`src/rtl/sr_ff_bank.sv`:
```
// Bank of N clocked SR storage bits with selectable S=R=1 policy, edge pulses
// and sticky collision flags. Optional cycle counter: SR_FF_BANK_CONFLICT_CNT_EN.
module sr_ff_bank #(
  parameter int unsigned  N     = 8,
  parameter int unsigned  MODE  = 0,
  parameter logic [N-1:0] INIT  = {N{1'b0}},
  parameter int unsigned  CNT_W = 8
) (
  input  logic         clk,
  input  logic         rst,
  input  logic         en,
  input  logic [N-1:0] s,
  input  logic [N-1:0] r,
  input  logic         clr_conflict,
  output logic [N-1:0] q,
  output logic [N-1:0] qn,
  output logic [N-1:0] q_rise,
  output logic [N-1:0] q_fall,
  output logic [N-1:0] conflict,
  output logic         any_conflict
`ifdef SR_FF_BANK_CONFLICT_CNT_EN
  ,
  output logic [CNT_W-1:0] conflict_cnt
`endif
);

  if (MODE > 3) begin : g_bad_mode
    $error("sr_ff_bank: MODE must be 0..3");
  end
  if (N < 1 || N > 64) begin : g_bad_n
    $error("sr_ff_bank: N must be 1..64");
  end
  if (CNT_W < 1) begin : g_bad_cnt_w
    $error("sr_ff_bank: CNT_W must be at least 1");
  end

  logic [N-1:0] q_q, q_d;
  logic [N-1:0] rise_q, rise_d;
  logic [N-1:0] fall_q, fall_d;
  logic [N-1:0] conf_q, conf_d;
  logic [N-1:0] both;
  logic [N-1:0] both_val;
  logic [N-1:0] coll;

  // Value a channel takes when both set and reset are requested.
  if (MODE == 1) begin : g_set_dom
    assign both_val = {N{1'b1}};
  end else if (MODE == 2) begin : g_rst_dom
    assign both_val = {N{1'b0}};
  end else if (MODE == 3) begin : g_toggle
    assign both_val = ~q_q;
  end else begin : g_hold
    assign both_val = q_q;
  end

  always_comb begin
    both = s & r;
    coll = en ? both : {N{1'b0}};
    q_d  = q_q;
    if (en) begin
      q_d = (s & ~r) | (q_q & ~(s | r)) | (both & both_val);
    end
    rise_d = q_d & ~q_q;
    fall_d = ~q_d & q_q;
    // A collision in the clearing cycle survives the clear.
    conf_d = (clr_conflict ? {N{1'b0}} : conf_q) | coll;
  end

  always_ff @(posedge clk or posedge rst) begin
    if (rst) begin
      q_q    <= INIT;
      rise_q <= {N{1'b0}};
      fall_q <= {N{1'b0}};
      conf_q <= {N{1'b0}};
    end else begin
      q_q    <= q_d;
      rise_q <= rise_d;
      fall_q <= fall_d;
      conf_q <= conf_d;
    end
  end

  assign q            = q_q;
  assign qn           = ~q_q;
  assign q_rise       = rise_q;
  assign q_fall       = fall_q;
  assign conflict     = conf_q;
  assign any_conflict = |conf_q;

`ifdef SR_FF_BANK_CONFLICT_CNT_EN
  logic [CNT_W-1:0] cnt_q, cnt_d;
  logic             any_coll;

  // Counts collision cycles, not channels; saturates at all-ones.
  always_comb begin
    any_coll = |coll;
    cnt_d    = cnt_q;
    if (clr_conflict) begin
      cnt_d = any_coll ? CNT_W'(1) : '0;
    end else if (any_coll && (cnt_q != {CNT_W{1'b1}})) begin
      cnt_d = cnt_q + CNT_W'(1);
    end
  end

  always_ff @(posedge clk or posedge rst) begin
    if (rst) begin
      cnt_q <= '0;
    end else begin
      cnt_q <= cnt_d;
    end
  end

  assign conflict_cnt = cnt_q;
`endif

endmodule

```
`config.mk`:
```
export PLATFORM = asap7
export DESIGN_NAME = sr_ff_bank
export DESIGN_NICKNAME = d
export VERILOG_FILES = /design/src/rtl/sr_ff_bank.sv
export SDC_FILE = /design/constraint.sdc
export NUM_CORES = 1
export LEC_CHECK = 0
export BUFFER_PORTS_ARGS = -buffer_cell BUFx3_ASAP7_75t_R
export CORE_MARGIN = 1
export CORE_UTILIZATION = 25
export CORNER = BC
export CTS_CLUSTER_SIZE = 25
export DETAILED_ROUTE_END_ITERATION = 8
export PLACE_DENSITY = 0.57
export SKIP_LAST_GASP = 1
export SYNTH_ARGS = -nofsm -noshare
export SYNTH_HDL_FRONTEND = slang
export SYNTH_SLANG_ARGS = --single-unit
```
`constraint.sdc`:
```
# times in ps, capacitances in fF
create_clock -name clk -period 310 [get_ports clk]
set_input_delay 62 -clock clk [delete_from_list [all_inputs] [get_ports clk]]
set_output_delay 62 -clock clk [all_outputs]
set_load 2 [all_outputs]
```
==> impl_metrics.json, run 1 <==
{
  "synth_comb_area_leader": "compound AO/OA/AOI/OAI gates",
  "clk_transition_reported_paths_ps": 22,
  "stdcell_count": 297,
  "multiInputGateArea_sq_um": 5.23,
  "fill_cells": 411,
  "min_period_over_period": 0.700,
  "hpwlAfterDp_um": 340,
  "final-setup-viol-count": 0,
  "drtPass1Iterations": 3,
  "whs_ps": 33.2,
  "cellPowerDensity_mw_per_mm2": 11100,
  "maxCapViolations": 0,
  "initial_core_util": 0.260,
  "diodes": 0,
  "numCtsBuffers": 5,
  "place_inst": 290,
  "htree_levels": 2,
  "drv_slew": 0,
  "cp-startpoint": "conflict[7]",
  "finalCriticalPeriod_ps": 217,
  "fin_ws_ps": 92.9,
  "dpl_cell_area_sq_um": 28.2,
  "holdCritStartpoint": "s[7]",
  "syn_area_sq_um": 19.9,
  "synth-seq-cells": 32,
  "grt_usage": 0.0475,
  "end_kind": "output port",
  "drtIter0Drc": 60,
  "worstPathRequired_ps": 248,
  "synth_fa_ha_area_frac": 0,
  "path_class": "reg -> out",
  "start_kind": "flip-flop",
  "hold_path_class": "in -> reg",
  "synth_cells": 137,
  "rsz0062_at_grt": "false",
  "wl_um": 436,
  "seq_area_frac_synth": 0.609,
  "fmax_mhz": 4610,
  "status": "finished, final reports clean",
  "cts_tree": "built",
  "ctsResizeCount": 0,
  "dp_slack_ps": 133,
  "seqCellArea_sq_um": 12.1,
  "r2r-end": "q_fall[6]",
  "cts_setup_buffers": 0,
  "synth-xor-area-share": 0,
  "clk_path_buf_depth": 2,
  "via_count": 1513,
  "core-area_sq_um": 76.5,
  "worst_pin_slew_ps": 197,
  "die_w_um": 10.9,
  "viasPerCell": 5.09,
  "gp_congestion": 0.511,
  "rrSetupSlack_ps": 203,
  "final_common_cell": "BUFx3",
  "cts.sinks": 32,
  "ys_warn_count": 1,
  "clockRootBuffer": "BUFx2",
  "hold_buffers": 0,
  "cp.arrival_ps": 155,
  "drive_above_1_share": 0.361,
  "fp.dieArea_sq_um": 119,
  "clock_skew_ps": 2.78,
  "yosysUniqueCellTypes": 15,
  "power_leakage_uw": 0.0123,
  "grt_max_degree": 33,
  "grt-ovfl-total": 0,
  "reg2reg_depth": 2,
  "ant_nets": 0,
  "avgSynthCellArea_sq_um": 0.145,
  "die_height_um": 10.9,
  "syn2layout_area_growth_pct": 44.7,
  "wl_per_cell_um": 1.47,
  "portBuffers": 60,
  "hold_viol": 0,
  "yosys.area_share.simple": 0.0900,
  "critPathMaxFanout": 2,
  "ios": 61,
  "nets": 253,
  "maxSlewHeadroom": 0.385,
  "drc": 0,
  "cp-endpoint": "any_conflict",
  "r2r_start": "q[6]",
  "final.setup.tns_ps": 0,
  "grt_pass1_vias": 1573,
  "final_cell_mix": "BUFx3 (60), INVx1 (51), DFFASRHQNx1 (32), TIEHIx1 (32), AND4x1 (9)",
  "grt_pass1_wl_um": 717,
  "clk_latency_ps": 36,
  "rows": 32,
  "ir_worst_vdd_uv": 2700,
  "synth_compound_area_frac": 0.173,
  "final_area_sq_um": 28.8
}
-- power by group --
group / internal (uW) / leakage [uW] / total, uW / switching (uW)
clock network: 47.5 / 0.000489 / 96.5 / 49.1
registers: 120 / 0.00342 / 130 / 10.1
logic: 46.9 / 0.00841 / 92.9 / 45.9
total: 215 / 0.0123 / 320 / 105
-- final cells by class --
class / count / share of cell area
Inverter: 52 / 0.0794
Timing Repair Buffer: 60 / 0.182
Sequential cell: 32 / 0.421
Tap cell: 64 / 0.0647
Clock buffer: 7 / 0.0233
Tie cell: 32 / 0.0485
Multi-Input combinational cell: 50 / 0.181
-- critical path, cell delays in order, from the launching register on --
cell and delay (ps):
DFFASRHQNx1 45, AND4x1 24, AND5x1 32, INVx2 5, BUFx3 13
-- state kept, by name, indices dropped and copies added, names as in the netlist --
signal    cells
q             8
conflict      8
q_fall        8
q_rise        8
-- synthesized netlist by cell type --
cell type    number  share of area
INVx1            51           0.11
DFFASRHQNx1      32           0.61
AND4x1            9          0.046
AO32x1            8          0.047
AOI21x1           8          0.047
OA21x2            8          0.041
AND3x1            4          0.018
AND3x2            4          0.020
AO21x1            4          0.018
AO21x2            4          0.020
AND5x1            1         0.0059
BUFx3             1         0.0044
BUFx6f            1         0.0073
INVx2             1         0.0029
TIEHIx1           1         0.0022
-- routing by layer --
metal / up-vias / track usage / wire, um
M1: 591 / - / -
M2: 808 / 0.0987 / 176
M3: 82 / 0.0869 / 194
M4: 32 / 0.0273 / 37
M5: 0 / 0.0221 / 27
M6: 0 / 0 / 0
M7: - / 0 / 0
-- per-stage QoR --
step / util / total power (uW)
2_1_floorplan: - / 185
3_3_place_gp: 0.368 / 227
3_5_place_dp: 0.368 / 228
4_1_cts: 0.377 / 323
5_1_grt: 0.377 / 333
6_report: 0.377 / 320
-- worst min-delay path by stage --
stage | end | slack [ps] | cells past startpoint
2_1_floorplan | conflict[6] | 54 | 2
3_3_place_gp | q_rise[4] | 51 | 1
3_5_place_dp | conflict[1] | 51 | 2
4_1_cts | q_rise[7] | 32 | 2
5_1_grt | q_rise[7] | 31 | 2
6_report | q_rise[7] | 33 | 2
-- cells by family (layout without fill, tap and decap cells) --
kind of cell	count (synthesis)	in the layout
buf+inv	54	119
compound gates	32	32
flops	32	32
simple gates	18	18
other cells	1	32
Note: power is estimated with default switching activity, not from simulation.
==> run 2, diff against run 1 <==
clock period = 219 ps   (was 310 ps; I/O delays follow)
==> impl_metrics.json, run 2 (synthesis gave the netlist of run 1 again) <==
{
  "drv_slew": 0,
  "power_leakage_uw": 0.0125,
  "htree_levels": 2,
  "reg2reg_depth": 2,
  "cellPowerDensity_mw_per_mm2": 15600,
  "cp.arrival_ps": 156,
  "hold_depth": 2,
  "rrSetupSlack_ps": 114,
  "clk_path_buf_depth": 2,
  "fill_cells": 423,
  "status": "finished, final reports clean",
  "grt_pass1_vias": 1562,
  "final-setup-viol-count": 0,
  "ctsResizeCount": 0,
  "path_class": "reg -> out",
  "min_period_over_period": 0.914,
  "fin_ws_ps": 18.8,
  "min_to": "q_rise[6]",
  "seqCellArea_sq_um": 12.1,
  "finalCriticalPeriod_ps": 200,
  "cts_setup_buffers": 0,
  "nets": 255,
  "wl_per_cell_um": 1.44,
  "hold_viol": 0,
  "gp_congestion": 0.514,
  "multiInputGateArea_sq_um": 5.23,
  "hold_path_class": "in -> reg",
  "grt-ovfl-total": 0,
  "hold_buffers": 0,
  "clockRootBuffer": "BUFx2",
  "viasPerCell": 5.14,
  "initial_core_util": 0.260,
  "fmax_mhz": 5000,
  "diodes": 0,
  "core-area_sq_um": 76.5,
  "final.setup.tns_ps": 0,
  "worst_pin_slew_ps": 74.3,
  "critPathMaxFanout": 2,
  "maxSlewHeadroom": 0.768,
  "drc": 0,
  "die_height_um": 10.9,
  "hpwlAfterDp_um": 340,
  "grt_pass1_wl_um": 703,
  "start_kind": "flip-flop",
  "worstPathRequired_ps": 175,
  "p_total_uw": 453,
  "rows": 32,
  "wl_um": 431,
  "final_area_sq_um": 29.0,
  "p_sw_uw": 149,
  "seqPwrFrac": 0.406,
  "via_count": 1538,
  "ant_nets": 0,
  "cts_tree": "built",
  "clk_transition_reported_paths_ps": 21,
  "clock_skew_ps": 2.50,
  "ios": 61,
  "drive_above_1_share": 0.366,
  "maxCapViolations": 0,
  "final_common_cell": "BUFx3",
  "numCtsBuffers": 5,
  "fp.dieArea_sq_um": 119,
  "die_w_um": 10.9,
  "r2r-end": "q_fall[4]",
  "p_comb_frac": 0.292,
  "cts.sinks": 32,
  "drtIter0Drc": 39,
  "final_cell_mix": "BUFx3 (62), INVx1 (51), DFFASRHQNx1 (32), TIEHIx1 (32), AND4x1 (9)",
  "grt_max_degree": 33,
  "r2r_start": "q[4]",
  "syn2layout_area_growth_pct": 45.6,
  "clk_latency_ps": 36,
  "portBuffers": 60,
  "grt_usage": 0.0466,
  "holdCritStartpoint": "s[6]",
  "ir_worst_vdd_uv": 2800,
  "rsz0062_at_grt": "false",
  "end_kind": "output port",
  "drtPass1Iterations": 2,
  "dpl_cell_area_sq_um": 28.3,
  "p_clk_frac": 0.302,
  "p_int_uw": 305,
  "p_sw_frac": 0.328,
  "dp_slack_ps": 59.7
}
-- run 2: changes by cell type in the layout (fill, tap and decap cells not counted), sizes merged --
cell	previous run	this run
BUF	67	69
-- run 2: cell type report --
class,instances,area share
flip-flops and latches,32,0.418
repair buffers,62,0.187
multi-input cells,50,0.180
inverters,52,0.0789
well taps,64,0.0643
tie cells,32,0.0482
clock buffers,7,0.0231
-- run 2: worst max-delay path: stages (launching register included) --
cell and delay [ps]:
DFFASRHQNx1 45, AND4x1 24, AND5x1 32, INVx2 5, BUFx3 13
-- run 2: worst max-delay path by stage --
stage	start	end	slack, ps	cells after the start
after floorplan	conflict[7]	any_conflict	76	3
after global placement	conflict[5]	any_conflict	61	4
after detailed placement	conflict[7]	any_conflict	60	4
after CTS	conflict[7]	any_conflict	17	4
after global routing	conflict[7]	any_conflict	11	4
final	conflict[7]	any_conflict	19	4
-- run 2: stage by stage --
stage                     hold slack [ps]  cells  utilization
after floorplan                      43.3    168            -
after global placement               50.6    292        0.370
after detailed placement             50.5    292        0.370
after CTS                            14.1    299        0.379
after global routing                 12.6    299        0.379
final                                15.7    299        0.379
-- run 2: routing by layer --
layer	share of wire	vias up	wire, um	track usage
M5	0.060	0	26	0.0217
M1	-	595	-	-
M4	0.090	33	39	0.0266
M2	0.39	830	170	0.0970
M3	0.45	80	194	0.0851
M7	0	-	0	0
M6	0	0	0	0
-- run 2: power by group through the flow --
stage | Clock, uW | Combinational [uW] | Sequential (uW)
after floorplan | 0 | 71.0 | 190
after global placement | 0 | 134 | 189
after detailed placement | 0 | 134 | 189
after CTS | 141 | 134 | 184
after global routing | 147 | 140 | 186
final | 137 | 132 | 184
